==> config.mk <==
export PLATFORM = asap7
export DESIGN_NAME = counter_gate_ctrl
export DESIGN_NICKNAME = d
export VERILOG_FILES = /design/src/rtl/counter_gate_ctrl.sv
export SDC_FILE = /design/constraint.sdc
export NUM_CORES = 1
export LEC_CHECK = 0
export ABC_AREA = 1
export BUFFER_PORTS_ARGS = -buffer_cell BUFx2_ASAP7_75t_R
export CAP_MARGIN = 20
export CORE_ASPECT_RATIO = 1.5
export CORE_MARGIN = 1
export CORE_UTILIZATION = 63
export CORNER = WC
export DETAILED_ROUTE_END_ITERATION = 8
export PLACE_DENSITY_LB_ADDON = 0.08
export SYNTH_ARGS = -nofsm -noshare
export SYNTH_HDL_FRONTEND = slang
export SYNTH_SLANG_ARGS = --single-unit
==> constraint.sdc <==
# times in ps, capacitances in fF
create_clock -name clk -period 1160 [get_ports clk]
set_input_delay 290 -clock clk [delete_from_list [all_inputs] [get_ports clk]]
set_output_delay 290 -clock clk [all_outputs]
set_load 1 [all_outputs]
==> src/rtl/counter_gate_ctrl.sv <==
// counter_gate_ctrl: gating controller for the 8-bit event counter.
// A rising edge on start begins a run that emits len single-cycle enable
// pulses spaced div+1 cycles apart (len==0 runs until stop), followed by a
// one-cycle done pulse. All outputs are registered.
// Optional build macro COUNTER_GATE_SYNC_EN: passes start and stop through
// two-flop synchronizers, which adds two cycles to every input-to-response
// latency. Without it, start and stop must be synchronous to clk.
module counter_gate_ctrl #(
    parameter int DIV_W = 8,
    parameter int LEN_W = 16
) (
    input  logic             clk,
    input  logic             rst_n,
    input  logic             start,
    input  logic             stop,
    input  logic [DIV_W-1:0] div,
    input  logic [LEN_W-1:0] len,
    output logic             enable,
    output logic             busy,
    output logic             done,
    output logic [LEN_W-1:0] tick_cnt
);

    localparam logic [1:0] IDLE = 2'd0;
    localparam logic [1:0] RUN  = 2'd1;
    localparam logic [1:0] DONE = 2'd2;

    localparam logic [DIV_W-1:0] DIV_ONE = 1;
    localparam logic [LEN_W-1:0] LEN_ONE = 1;

    logic start_in;
    logic stop_in;

`ifdef COUNTER_GATE_SYNC_EN
    // start chain resets high so a start held across reset is not an edge;
    // stop chain resets low so nothing is aborted out of reset.
    logic [1:0] start_sync_reg;
    logic [1:0] stop_sync_reg;

    // Two-flop synchronizers for the asynchronous control inputs
    always_ff @(posedge clk or negedge rst_n) begin
        if (!rst_n) begin
            start_sync_reg <= 2'b11;
            stop_sync_reg  <= 2'b00;
        end else begin
            start_sync_reg <= {start_sync_reg[0], start};
            stop_sync_reg  <= {stop_sync_reg[0], stop};
        end
    end

    assign start_in = start_sync_reg[1];
    assign stop_in  = stop_sync_reg[1];
`else
    assign start_in = start;
    assign stop_in  = stop;
`endif

    logic [1:0]       state_reg,  state_next;
    logic [DIV_W-1:0] pre_reg,    pre_next;
    logic [DIV_W-1:0] div_reg,    div_next;
    logic [LEN_W-1:0] len_reg,    len_next;
    logic [LEN_W-1:0] tick_reg,   tick_next;
    logic             enable_reg, enable_next;
    logic             busy_reg,   busy_next;
    logic             done_reg,   done_next;
    logic             start_q_reg;
    logic             start_rise;
    logic [LEN_W-1:0] tick_inc;

    assign start_rise = start_in & ~start_q_reg;
    assign tick_inc   = tick_reg + LEN_ONE;

    // Next-state logic: enable and done default low so each is a single-cycle
    // pulse unless re-asserted (div_reg==0 re-asserts enable every cycle).
    always_comb begin
        state_next  = state_reg;
        pre_next    = pre_reg;
        div_next    = div_reg;
        len_next    = len_reg;
        tick_next   = tick_reg;
        enable_next = 1'b0;
        busy_next   = busy_reg;
        done_next   = 1'b0;
        case (state_reg)
            IDLE: begin
                // stop is deliberately not looked at here
                if (start_rise) begin
                    div_next   = div;
                    len_next   = len;
                    pre_next   = '0;
                    tick_next  = '0;
                    busy_next  = 1'b1;
                    state_next = RUN;
                end
            end
            RUN: begin
                if (stop_in) begin
                    done_next  = 1'b1;
                    state_next = DONE;
                end else if (pre_reg == div_reg) begin
                    pre_next    = '0;
                    enable_next = 1'b1;
                    tick_next   = tick_inc;
                    // Last pulse and done share the same cycle
                    if ((len_reg != '0) && (tick_inc == len_reg)) begin
                        done_next  = 1'b1;
                        state_next = DONE;
                    end
                end else begin
                    pre_next = pre_reg + DIV_ONE;
                end
            end
            DONE: begin
                // Any start edge seen here is dropped
                busy_next  = 1'b0;
                state_next = IDLE;
            end
            default: begin
                busy_next  = 1'b0;
                state_next = IDLE;
            end
        endcase
    end

    // State and output registers with asynchronous clear
    always_ff @(posedge clk or negedge rst_n) begin
        if (!rst_n) begin
            state_reg   <= IDLE;
            pre_reg     <= '0;
            div_reg     <= '0;
            len_reg     <= '0;
            tick_reg    <= '0;
            enable_reg  <= 1'b0;
            busy_reg    <= 1'b0;
            done_reg    <= 1'b0;
            start_q_reg <= 1'b1;
        end else begin
            state_reg   <= state_next;
            pre_reg     <= pre_next;
            div_reg     <= div_next;
            len_reg     <= len_next;
            tick_reg    <= tick_next;
            enable_reg  <= enable_next;
            busy_reg    <= busy_next;
            done_reg    <= done_next;
            start_q_reg <= start_in;
        end
    end

    assign enable   = enable_reg;
    assign busy     = busy_reg;
    assign done     = done_reg;
    assign tick_cnt = tick_reg;

endmodule

Yosys cells after proc, flatten, opt, wreduce, memory -nomap -nowiden
Cells that the tools add are included.
{"block": "totals", "reg_bits": 54, "in_bits": 28, "output_inout_bits": 19, "wordCells": 53}
{"block": "op_classes", "addsub": 2, "n_eq_ne": 8, "mux": 22, "n_bitwise": 3, "n_reduce_logical": 9}
{"cell": "2-to-1 mux 16 bit", "count": 3}
{"cell": "one-hot mux 16 bit (2 select lines)", "count": 1}
{"cell": "2-to-1 mux 8 bit", "count": 3}
{"cell": "adder 16 x 1 -> 16 bit, second input constant", "count": 1}
{"cell": "equality test 16 bit", "count": 1}
{"cell": "one-hot mux 8 bit (2 select lines)", "count": 1}
{"cell": "nonzero test 16 bit", "count": 1}
{"cell": "adder 8 x 1 -> 8 bit, second input constant", "count": 1}
{"cell": "equality test 8 bit", "count": 1}
{"cell": "2-to-1 mux 1 bit", "count": 8}
{"cell": "2-to-1 mux 2 bit", "count": 4}
{"cell": "!= test 2 bit, second input constant", "count": 3}
{"cell": "!= test 3 bit, second input constant", "count": 2}
{"cell": "AND reduction 3 bit", "count": 2}
{"cell": "one-hot mux 2 bit (2 select lines)", "count": 1}
{"cell": "AND reduction 2 bit", "count": 2}
{"cell": "AND reduction 4 bit", "count": 1}
{"cell": "equality test 2 x 1 -> 1 bit, second input constant", "count": 1}
{"cell": "logical NOT 2 bit", "count": 1}
{"cell": "inverter 1 bit", "count": 2}
{"cell": "one-hot mux 1 bit (2 select lines)", "count": 1}
{"cell": "nonzero test 2 bit", "count": 1}
{"cell": "AND 1 bit", "count": 1}
{"cell": "logical AND 1 bit", "count": 1}

Depth between registers and ports, before layout
Gate-level depths: netlist of the first run.
{"block": "depth", "ltp_word": 7, "mapped_depth": 13, "depth_no_buf": 12}

Worst setup path after synthesis of the first run
No wires, ideal clock.
{"block": "synth_timing", "path_type": "input to register", "from": "input port start", "to": "register pre_reg[6]", "setup_ps": 35.4, "arrival_ps": 590.2, "path_slack_ps": 534.4, "cell_stages": 8, "path_cell_list": "NAND2x1 -> NOR2x1 -> NOR2x1 -> OR3x1 -> OR3x1 -> OR3x1 -> NAND2x1 -> AND3x1"}
{"block": "synth_between", "elab_chain_cells": 3}
{"item": "start, declared", "line_no": "14", "source": "input logic start,"}
{"item": "AND 1 bit", "line_no": "70", "source": "assign start_rise = start_in & ~start_q_reg;"}
{"item": "!= test 2 bit (no line)"}
{"item": "AND reduction 3 bit (no line)"}
{"item": "end signal, assigned", "line_no": "139", "source": "pre_reg <= pre_next;"}
{"item": "end, declared", "line_no": "59", "source": "logic [DIV_W-1:0] pre_reg, pre_next;"}
No other way between the ends.
A chain may end at the register's enable or synchronous reset.

Worst setup path after layout of the first run
{"block": "layout_timing", "from": "register tick_reg[14] (netlist: tick_cnt[14])", "to": "output port tick_cnt[14]"}
{"item": "start, declared", "line_no": "62", "source": "logic [LEN_W-1:0] tick_reg, tick_next;"}
{"item": "start signal, assigned", "line_no": "142", "source": "tick_reg <= tick_next;"}
{"item": "end, declared", "line_no": "21", "source": "output logic [LEN_W-1:0] tick_cnt"}
No word-level cell between the ends.

==> results of run 1 <==
power by group:
part           switching (mW)  internal, mW
logic                  0.0311        0.0342
registers              0.0153        0.0517
clock network          0.0123       0.00478
total                  0.0587        0.0907
final timing paths:
path	endpoint	slack, ps	cells after the start
min reg2reg	busy	103	2
max in group asynchronous	len_reg[3]	752	2
max	tick_cnt[14]	549	2
max reg2reg	state_reg[1]	581	11
min	busy	103	2
min in group asynchronous	state_reg[1]	212	1
kinds of logic (layout without fill, tap and decap cells):
| group | after synthesis | after routing | share of synthesized area |
|---|---|---|---|
| AND/OR/NAND/NOR | 133 | 133 | 0.2741 |
| AO/OA/AOI/OAI | 78 | 78 | 0.1696 |
| buffers and inverters | 65 | 101 | 0.07371 |
| flip-flops | 54 | 54 | 0.4156 |
| XOR/XNOR | 20 | 20 | 0.06602 |
| other | 1 | 54 | 0.0008881 |
worst max-delay path, stage by stage, from the launching register on:
cell and delay, ps:
DFFASRHQNx1_ASAP7_75t_R 141, INVx1_ASAP7_75t_R 51, BUFx2_ASAP7_75t_R 41
layer usage:
layer	vias to the layer above	wire, um	GRT usage	share of wire
M4	42	55	0.02429	0.065
M5	0	37	0.03273	0.044
M2	1708	272	0.1773	0.32
M3	164	476	0.2134	0.57
M1	1239	-	-	-
M7	-	0	0	0
M6	0	0	0	0
through the flow:
step	total power, mW	hold slack [ps]
floorplan	0.1245	103.2
global placement	0.1325	100.7
detailed placement	0.1338	104.1
CTS	0.1504	102.3
global route	0.1564	105.1
finish	0.1499	102.7
cells in the final DEF, fill, tap and decap left out, drive strengths merged:
master | netlist | routed
XNOR2 | 7 | 7
XOR2 | 13 | 13
OA21 | 2 | 2
DFFASRHQN | 54 | 54
AND3 | 11 | 11
OR3 | 4 | 4
NAND3 | 12 | 12
BUF | 19 | 55
INV | 46 | 46
OAI21 | 13 | 13
AND4 | 1 | 1
AOI211 | 1 | 1
NAND2 | 33 | 33
NOR2 | 60 | 60
AO21 | 30 | 30
AND2 | 7 | 7
NOR3 | 3 | 3
AO22 | 7 | 7
AO32 | 8 | 8
OR4 | 2 | 2
AOI21 | 17 | 17
TIEHI | 1 | 54
cell type report:
class,count,area [um^2],area share
clock buffers,7,0.5103,0.009058
repair buffers,48,3.514,0.06237
multi-input cells,231,25.11,0.4457
inverters,46,2.100,0.03727
well taps,78,2.274,0.04037
flip-flops and latches,54,20.47,0.3634
tie cells,54,2.362,0.04193
==> summary.txt, run 1 <==
Run status
  • Status: finished, final reports clean

Finish
  • Share of cells above drive strength 1: 0.2136
  • Total inserted antenna cells: 0
  • Area added between synthesis and finish: 14.39%
  • Final-stage net count: roughly 470
  • Summed area of non-filler cells in the final layout: 56.34 um^2
  • Number of inserted filler cells in the final layout: roughly 430
  • Core Util, Final: 0.7449
  • Post-route non-filler standard cell count: 518

Clocking
  • Hold buffer count at cts: 0
  • CTS tree: done
  • H-tree lvl count: 2
  • Total clock buffers created by CTS: 5
  • Post-CTS setup repair buffer count: 0
  • Number of gates given a new drive strength after cts: 0
  • Master cell of the clock root buffer: BUFx2_ASAP7_75t_R
  • Later-pin clock latency in the skew report: around 88 ps
  • Number of clock sinks: 54
  • CTS max path bufs: 2
  • Clock transition at the registers of the reported paths: 71 ps

Timing
  • Final clock skew: ~11 ps
  • Shortest period the worst path allows: ~600 ps
  • Setup repair after global routing missed its margin: false
  • Number of failing setup endpoints in the final timing report: 0
  • Final critical-path setup slack: about 550 ps
  • Achievable clock frequency: ~1600 MHz
  • Max-slew violations: 0
  • Final critical-path share of the clock period: 0.5266
  • Endpoints failing hold: 0
  • Headroom to the max-slew limit: 0.2838
  • Sum of negative setup slack: 0 ps
  • Slew at the pin closest to its max-slew limit: ~230 ps

GRT
  • Global route overflow: 0
  • Vias in the first global route: between 3000 and 4000
  • Global-route wire length before repair: roughly 1400 um
  • Total Routing Usage GR: 0.09244
  • Largest net degree at the start of global routing: 50

Floorplanning
  • Placeable core area: 75.63 um^2
  • Die Area: 118.3 um^2
  • Number of primary I/O pins: between 40 and 50
  • Die width: 9.219 um
  • Height of the die: around 13 um
  • Effective utilization at floorplan: 0.6512
  • Number of standard-cell rows in the floorplan: 39

Routing
  • DRC: 0
  • Number of detailed-routing iterations run before antenna repair: 4
  • DRT Wirelength: about 840 um
  • Number of antenna-violating nets in the routed design: 0
  • Iteration-0 DRC count of the detailed router: 42
  • Vias after detailed routing: around 3200
  • Average vias per placed instance: 6.087
  • DR WL/cell: 1.624 um

Synth
  • Dominant cells by area after synthesis: DFFASRHQNx1_ASAP7_75t_R, NOR2x1_ASAP7_75t_R, NAND2x1_ASAP7_75t_R
  • Top-area cell type share of the netlist area: 0.4156
  • Share of async-settable or async-resettable flops after synthesis: 1.000
  • Synth cell count leaders: DFFASRHQNx1_ASAP7_75t_R, NOR2x1_ASAP7_75t_R, INVx1_ASAP7_75t_R
  • Cell area after synthesis: 49.25 um^2
  • Most instantiated flip-flop cell in the synthesis netlist: DFFASRHQNx1_ASAP7_75t_R
  • Cell count after synthesis: about 350
  • Biggest area consumer among synthesized cells: DFFASRHQNx1_ASAP7_75t_R
  • Share of the yosys chip area belonging to registers: 0.4156
  • Mean area per synthesized cell: about 0.14 um^2
  • Distinct cells, synth: 31
  • Number of register bits inferred by synthesis: 54
  • Number of warnings reported in the yosys synthesis log: 1

Critical path
  • Critical path launch point type: register
  • Element type at the critical path end: output port
  • Critical Setup Path Class: reg2out
  • Crit-path max FO: 5
  • Worst EP required: slightly below 900 ps
  • FF-to-FF Start: tick_cnt[0]
  • Startpoint of the most critical setup path: tick_cnt[14]
  • Data arrival time of the critical path: between 300 and 400 ps

Placement
  • Routability cong.: about 0.56
  • HPWL reported at the end of detailed placement: between 600 and 700 um
  • Post-Place Cell Area: between 50 and 60 um^2
  • Number of cells in the design after placement: about 510
  • Buffers on Ports: 46
  • Post-placement worst setup slack: between 400 and 500 ps

Run
  • Number of maximum-capacitance constraint violations: 0

Hold path
  • Startpoint of the tightest hold check path: busy
  • Path type of the worst min-delay path: reg2reg

Power and ir drop
  • Worst ir drop on vdd: around 0.0011 V
  • Power density over cell area: between 2000 and 3000 nW/um^2
  • P_leak: approximately 500 nW
Note: power is estimated with default switching activity, not from simulation.
==> run 2, diff against run 1 <==
--- a/config.mk
+++ b/config.mk
@@ -10,7 +10,7 @@
 export CAP_MARGIN = 20
 export CORE_ASPECT_RATIO = 1.5
 export CORE_MARGIN = 1
-export CORE_UTILIZATION = 63
+export CORE_UTILIZATION = 59
 export CORNER = WC
 export DETAILED_ROUTE_END_ITERATION = 8
 export PLACE_DENSITY_LB_ADDON = 0.08
==> constraint.sdc (replaced) <==
# times in ps, capacitances in fF
create_clock -name clk -period 600 [get_ports clk]
set_input_delay 150 -clock clk [delete_from_list [all_inputs] [get_ports clk]]
set_output_delay 150 -clock clk [all_outputs]
set_load 1 [all_outputs]
==> run 2 against run 1 <==
  * Clock power rose by 130%
  * Non-clock buffer count grew 1
  * Worst setup slack got worse by 490 ps
  * Combinational power up 93%
  * Highest routed layer unchanged
  * Critical endpoint is now done
  * Critical path depth is 9 higher
  * Cell count rose by 0.97%
  * Largest power group unchanged
  * Register-to-register slack got worse by 520 ps
  * Critical path type is now reg2reg
  * Sequential share of layout area is 0.24 points lower
  * Total power grew 96%
==> summary.txt, run 2 (synthesis results as in run 1) <==
Power and ir drop
  • P_leak: 507.0 nW (+1.2%)
  • Power density over cell area: 5192 nW/um^2 (+95%)
  • Worst ir drop on vdd: 0.001970 V (+78%)

Timing
  • Endpoints failing hold: 0 (unchanged)
  • Headroom to the max-slew limit: 0.2670 (-0.01676)
  • Final critical-path share of the clock period: 0.8973
  • Final critical-path setup slack: 61.65 ps (-487.5 ps)
  • Achievable clock frequency: approximately 1900 MHz
  • Shortest period the worst path allows: about 540 ps
  • Setup repair after global routing missed its margin: false
  • Slew at the pin closest to its max-slew limit: 234.5 ps (+5.363 ps)
  • Sum of negative setup slack: 0 ps (unchanged)
  • Max-slew violations: 0 (unchanged)
  • Final-layout worst hold slack: 64.36 ps (-38.38 ps)
  • Number of failing setup endpoints in the final timing report: 0 (unchanged)
  • Final clock skew: 6.977 ps (-4.258 ps)

Critical path
  • Critical Setup Path Class: reg2reg
  • Worst path buffer plus inverter count: 0 (-2)
  • Crit-path max FO: 6 (+1)
  • Register-to-register path setup slack: 62 ps (-519 ps)
  • Worst path top cell family by delay: simple AND/OR/NAND/NOR gates
  • Slowest cell on the critical path: DFFASRHQNx1_ASAP7_75t_R
  • Element type at the critical path end: register
  • Cell breakdown of the critical path: NOR2x1 -> NAND2x1 -> NOR2x2 -> NAND2x1 -> NAND3x1 -> AOI21x1 -> OAI21x1 -> NOR2x1 -> NAND3x1 -> AOI21x1 -> AND2x2
  • Worst EP required: 656 ps (-214 ps)
  • Data arrival time of the critical path: 594 ps (+273 ps)
  • Highest cell delay on the worst timing path: 137 ps (-3 ps)
  • Critical path launch point type: register

GRT
  • Largest net degree at the start of global routing: 50 (unchanged)
  • Vias in the first global route: 3215 (+1.7%)
  • Global route overflow: 0 (unchanged)
  • Global-route wire length before repair: 1447 um (+3.1%)
  • Total Routing Usage GR: 0.09009 (-0.002344)

Run
  • Number of maximum-capacitance constraint violations: 0 (unchanged)

Floorplanning
  • Height of the die: 13.19 um (+2.8%)
  • Effective utilization at floorplan: 0.6014 (-0.04986)
  • Die Area: 124.8 um^2 (+5.5%)
  • Number of standard-cell rows in the floorplan: 41 (+5.1%)
  • Placeable core area: 81.90 um^2 (+8.3%)
  • Die width: 9.459 um (+2.6%)
  • Number of primary I/O pins: 47 (unchanged)

Placement
  • HPWL reported at the end of detailed placement: 679.8 um (+1.5%)
  • Number of cells in the design after placement: 516 (+0.98%)
  • Post-Place Cell Area: 56.06 um^2 (+0.42%)
  • Post-placement worst setup slack: 62.38 ps (-433.4 ps)
  • Routability cong.: 0.5812 (+4.7%)
  • Buffers on Ports: 46 (unchanged)

Routing
  • Vias after detailed routing: 3173 (+0.63%)
  • Amount of wire on M4 after detailed routing: 69 um (+25%)
  • Number of detailed-routing iterations run before antenna repair: 4 (unchanged)
  • Average vias per placed instance: 6.067 (-0.33%)
  • Routed length on M2: 269 um (-1.1%)
  • DR WL/cell: 1.641 um (+1.0%)
  • DRT Wirelength: 858 um (+2.0%)
  • Iteration-0 DRC count of the detailed router: 89 (+110%)
  • DRC: 0 (unchanged)
  • Number of antenna-violating nets in the routed design: 0 (unchanged)
  • M3 wire length: 487 um (+2.3%)

Clocking
  • CTS max path bufs: 2 (unchanged)
  • H-tree lvl count: 2 (unchanged)
  • Post-CTS setup repair buffer count: 0 (unchanged)
  • Clock transition at the registers of the reported paths: 42 ps (-29 ps)
  • Master cell of the clock root buffer: BUFx4_ASAP7_75t_R
  • Number of gates given a new drive strength after cts: 0 (unchanged)
  • Total clock buffers created by CTS: 5 (unchanged)
  • Number of clock sinks: 54 (unchanged)
  • Hold buffer count at cts: 0 (unchanged)
  • Later-pin clock latency in the skew report: 85 ps (-3 ps)
  • CTS tree: done

Finish
  • Area added between synthesis and finish: 15.16%
  • Multi-input gate area: 25.11 um^2 (unchanged)
  • Post-route non-filler standard cell count: 523 (+0.97%)
  • Register area: 20.47 um^2 (unchanged)
  • Final-stage net count: 469 (+0.21%)
  • Leading cell types in the layout, fill and taps excluded: NOR2x1_ASAP7_75t_R, DFFASRHQNx1_ASAP7_75t_R, TIEHIx1_ASAP7_75t_R
  • Summed area of non-filler cells in the final layout: 56.72 um^2 (+0.67%)
  • Share of cells above drive strength 1: 0.2154 (+0.001783)
  • Number of inserted filler cells in the final layout: 448 (+5.2%)
  • Total inserted antenna cells: 0 (unchanged)

Run status
  • Status: finished, final reports clean

Hold path
  • Path type of the worst min-delay path: in2reg
-- run 2: cell types whose count changed in the layout (fill, tap and decap cells not counted) --
| cell | before | now |
|---|---|---|
| BUFx2_ASAP7_75t_R | 54 | 49 |
| BUFx4_ASAP7_75t_R | 0 | 5 |
| BUFx5_ASAP7_75t_R | 0 | 1 |
-- run 2: routing by layer --
layer / vias to the layer above / part of all wire / global-route usage
M7: - / 0 / 0
M6: 0 / 0 / 0
M5: 0 / 0.037 / 0.02836
M4: 32 / 0.080 / 0.02326
M3: 163 / 0.57 / 0.2068
M2: 1736 / 0.31 / 0.1772
M1: 1242 / - / -
-- run 2: path summary, 6_finish.rpt --
check / from / to / cells after the start
worst max register to register: tick_cnt[4] / done / 11
worst max-delay path: tick_cnt[4] / done / 11
max in group asynchronous: rst_n / done / 2
worst min-delay path: start / start_q_reg / 1
worst min register to register: busy / busy / 2
min in group asynchronous: rst_n / tick_cnt[5] / 1
-- run 2: cell type report --
| class | instances | area share |
|---|---|---|
| clock buffer | 7 | 0.01157 |
| inverter | 46 | 0.03702 |
| multi-input combinational | 231 | 0.4427 |
| sequential | 54 | 0.3609 |
| tap | 82 | 0.04216 |
| tie | 54 | 0.04165 |
| timing repair buffer | 49 | 0.06401 |
-- run 2: worst register-to-register path, delay by kind of cell, from the launching register on --
| kind | cells | stage delay (ps) |
|---|---|---|
| DFF | 1 | 137 |
| and+or+nand+nor | 8 | 298 |
| AOI/OAI and AO/OA | 3 | 75 |
-- run 2: through the flow --
step | total power [mW] | util
detailed placement | 0.2580 | 0.6845
CTS | 0.2963 | 0.6925
global route | 0.3079 | 0.6925
finish | 0.2944 | 0.6925
floorplan | 0.2403 | -
global placement | 0.2562 | 0.6845
-- run 2: report_power, final --
group | internal [mW] | leakage (nW) | switching (mW)
Clock | 0.0144 | 10.1 | 0.0243
Combinational | 0.0664 | 384 | 0.0601
Sequential | 0.100 | 113 | 0.0287
==> run 3, diff against run 2 <==
--- a/config.mk
+++ b/config.mk
@@ -10,9 +10,10 @@
 export CAP_MARGIN = 20
 export CORE_ASPECT_RATIO = 1.5
 export CORE_MARGIN = 1
-export CORE_UTILIZATION = 59
+export CORE_UTILIZATION = 63
 export CORNER = WC
 export DETAILED_ROUTE_END_ITERATION = 8
+export HOLD_SLACK_MARGIN = 10.0
 export PLACE_DENSITY_LB_ADDON = 0.08
 export SYNTH_ARGS = -nofsm -noshare
 export SYNTH_HDL_FRONTEND = slang
==> constraint.sdc (replaced) <==
# times in ps, capacitances in fF
create_clock -name clk -period 691 [get_ports clk]
set_input_delay 172.75 -clock clk [delete_from_list [all_inputs] [get_ports clk]]
set_output_delay 172.75 -clock clk [all_outputs]
set_load 1 [all_outputs]
==> run 3 against run 2 <==
  * Worst setup slack improved by 68 ps
  * Critical path type unchanged
  * Via count fell by 0.66%
  * Cell count fell by 0.76%
  * Fmax fell by 4.1%
==> summary.txt, run 3 (synthesis results as in run 1) <==
Hold path
  • Path type of the worst min-delay path: in2reg

Floorplanning
  • Die Area: 118.3 um^2 (-5.2%)
  • Number of standard-cell rows in the floorplan: 39 (-4.9%)
  • Die width: 9.219 um (-2.5%)
  • Effective utilization at floorplan: 0.6512 (+0.04986)
  • Number of primary I/O pins: 47 (unchanged)
  • Height of the die: 12.83 um (-2.7%)
  • Placeable core area: 75.63 um^2 (-7.7%)

Placement
  • Post-placement worst setup slack: 140.7 ps (+78.35 ps)
  • Routability cong.: 0.6218 (+7.0%)
  • Buffers on Ports: 46 (unchanged)
  • HPWL reported at the end of detailed placement: 664.6 um (-2.2%)

Critical path
  • Critical path launch point type: register
  • Critical Setup Path Class: reg2reg
  • Slowest cell on the critical path: DFFASRHQNx1_ASAP7_75t_R
  • Highest cell delay on the worst timing path: 144 ps (+7 ps)
  • Element type at the critical path end: register
  • Worst EP required: 755 ps (+99 ps)
  • Worst path buffer plus inverter count: 0 (unchanged)
  • Cell breakdown of the critical path: NOR2x2 -> NAND2x2 -> NOR2x2 -> NAND3x2 -> OAI21x1 -> AOI21x1 -> NOR2x1 -> NOR2x1 -> NAND3x1 -> AOI21x1 -> AND2x2
  • Crit-path max FO: 6 (unchanged)
  • Data arrival time of the critical path: 625 ps (+31 ps)
  • Worst path top cell family by delay: simple AND/OR/NAND/NOR gates

Clocking
  • Clock transition at the registers of the reported paths: 72 ps (+30 ps)
  • Number of clock sinks: 54 (unchanged)
  • CTS max path bufs: 2 (unchanged)
  • H-tree lvl count: 2 (unchanged)
  • Hold buffer count at cts: 0 (unchanged)
  • CTS tree: done
  • Total clock buffers created by CTS: 5 (unchanged)
  • Post-CTS setup repair buffer count: 0 (unchanged)
  • Number of gates given a new drive strength after cts: 0 (unchanged)
  • Master cell of the clock root buffer: BUFx2_ASAP7_75t_R
  • Later-pin clock latency in the skew report: 88 ps (+4 ps)

Power and ir drop
  • P_leak: 507.8 nW (+0.17%)
  • Proportion of power drawn by flip-flops and latches: 0.433 (-0.005)
  • Clock network fraction of design power: 0.146 (+0.015)
  • Worst ir drop on vdd: 0.002235 V (+13%)
  • Internal power component: 0.1598 mW (-12%)
  • Sw Ratio: 0.3821 (-0.001985)
  • Power density over cell area: 4578 nW/um^2 (-12%)
  • Logic gate share of total power: 0.421 (-0.010)
  • Sw Pwr: 0.09910 mW (-12%)

Finish
  • Final-stage net count: 468 (-0.21%)
  • Leading cell types in the layout, fill and taps excluded: NOR2x1_ASAP7_75t_R, DFFASRHQNx1_ASAP7_75t_R, TIEHIx1_ASAP7_75t_R
  • Number of inserted filler cells in the final layout: 386 (-14%)
  • Area added between synthesis and finish: 15.04%
  • Share of cells above drive strength 1: 0.2154 (unchanged)
  • Total inserted antenna cells: 0 (unchanged)

Routing
  • DRC: 0 (unchanged)
  • Iteration-0 DRC count of the detailed router: 31 (-65%)
  • Number of antenna-violating nets in the routed design: 0 (unchanged)
  • Vias after detailed routing: 3152 (-0.66%)
  • Number of detailed-routing iterations run before antenna repair: 4 (unchanged)
  • DR WL/cell: 1.626 um (-0.87%)
  • Average vias per placed instance: 6.073 (+0.10%)
  • DRT Wirelength: 844 um (-1.6%)

Run
  • Number of maximum-capacitance constraint violations: 0 (unchanged)

GRT
  • Largest net degree at the start of global routing: 50 (unchanged)
  • Global-route wire length before repair: 1390 um (-3.9%)
  • Vias in the first global route: 3077 (-4.3%)
  • Total Routing Usage GR: 0.09099 (+0.0008921)
  • Global route overflow: 0 (unchanged)

Timing
  • Endpoints failing hold: 0 (unchanged)
  • Final critical-path share of the clock period: 0.8121 (-0.08511)
  • Max-slew violations: 0 (unchanged)
  • Final critical-path setup slack: 129.8 ps (+68.16 ps)
  • Shortest period the worst path allows: 561.2 ps (+22.84 ps)
  • Final clock skew: 10.28 ps (+3.304 ps)
  • Number of failing setup endpoints in the final timing report: 0 (unchanged)
  • Sum of negative setup slack: 0 ps (unchanged)
  • Setup repair after global routing missed its margin: false
  • Slew at the pin closest to its max-slew limit: 249.4 ps (+14.88 ps)
  • Headroom to the max-slew limit: 0.2205 (-0.04649)
  • Achievable clock frequency: 1782 MHz (-4.1%)

Run status
  • Status: finished, final reports clean
-- run 3: final cells by class --
cell class	count	area, um^2	area share
clock buffers	8	0.8165	0.01441
inverters	46	2.100	0.03706
multi-input cells	231	25.11	0.4431
flip-flops and latches	54	20.47	0.3613
well taps	78	2.274	0.04014
tie cells	54	2.362	0.04169
repair buffers	48	3.528	0.06227
-- run 3: per-layer routing --
metal  global-route usage  share of wire  routed length (um)  vias up
M2                 0.1849           0.33                 275     1699
M4                0.02429          0.083                  70       38
M6                      0              0                   0        0
M1                      -              -                   -     1241
M5                0.03131          0.040                  34        0
M3                 0.2019           0.55                 463      174
M7                      0              0                   0        -
-- run 3: path summary, 6_finish.rpt --
check                      depth (start not counted)   startpoint  slack, ps           to
setup reg to reg                                  11  tick_cnt[0]        130         done
hold reg to reg                                    2         busy         98         busy
hold / removal                                     1        start         73  start_q_reg
max in group asynchronous                          2        rst_n        418  tick_cnt[9]
setup / recovery                                  11  tick_cnt[0]        130         done
min in group asynchronous                          1        rst_n        119   div_reg[1]
-- run 3: through the flow --
stage                     area (um^2)  power [mW]  std cells    util  hold slack [ps]
after floorplan                 51.57      0.2087        404       -            103.2
final                           56.66      0.2594        519  0.7492            73.33
after global routing            56.66      0.2695        519  0.7492            64.93
after global placement          55.84      0.2217        511  0.7384            100.7
after detailed placement        55.84      0.2235        511  0.7384            100.5
after CTS                       56.66      0.2600        519  0.7492            71.14
-- run 3: power groups by stage --
stage | combinational (mW) | clock, mW | sequential (mW)
2_1_floorplan | 0.0988 | 0 | 0.110
6_report | 0.109 | 0.0378 | 0.112
4_1_cts | 0.109 | 0.0379 | 0.113
5_1_grt | 0.115 | 0.0401 | 0.114
3_3_place_gp | 0.108 | 0 | 0.114
3_5_place_dp | 0.109 | 0 | 0.114
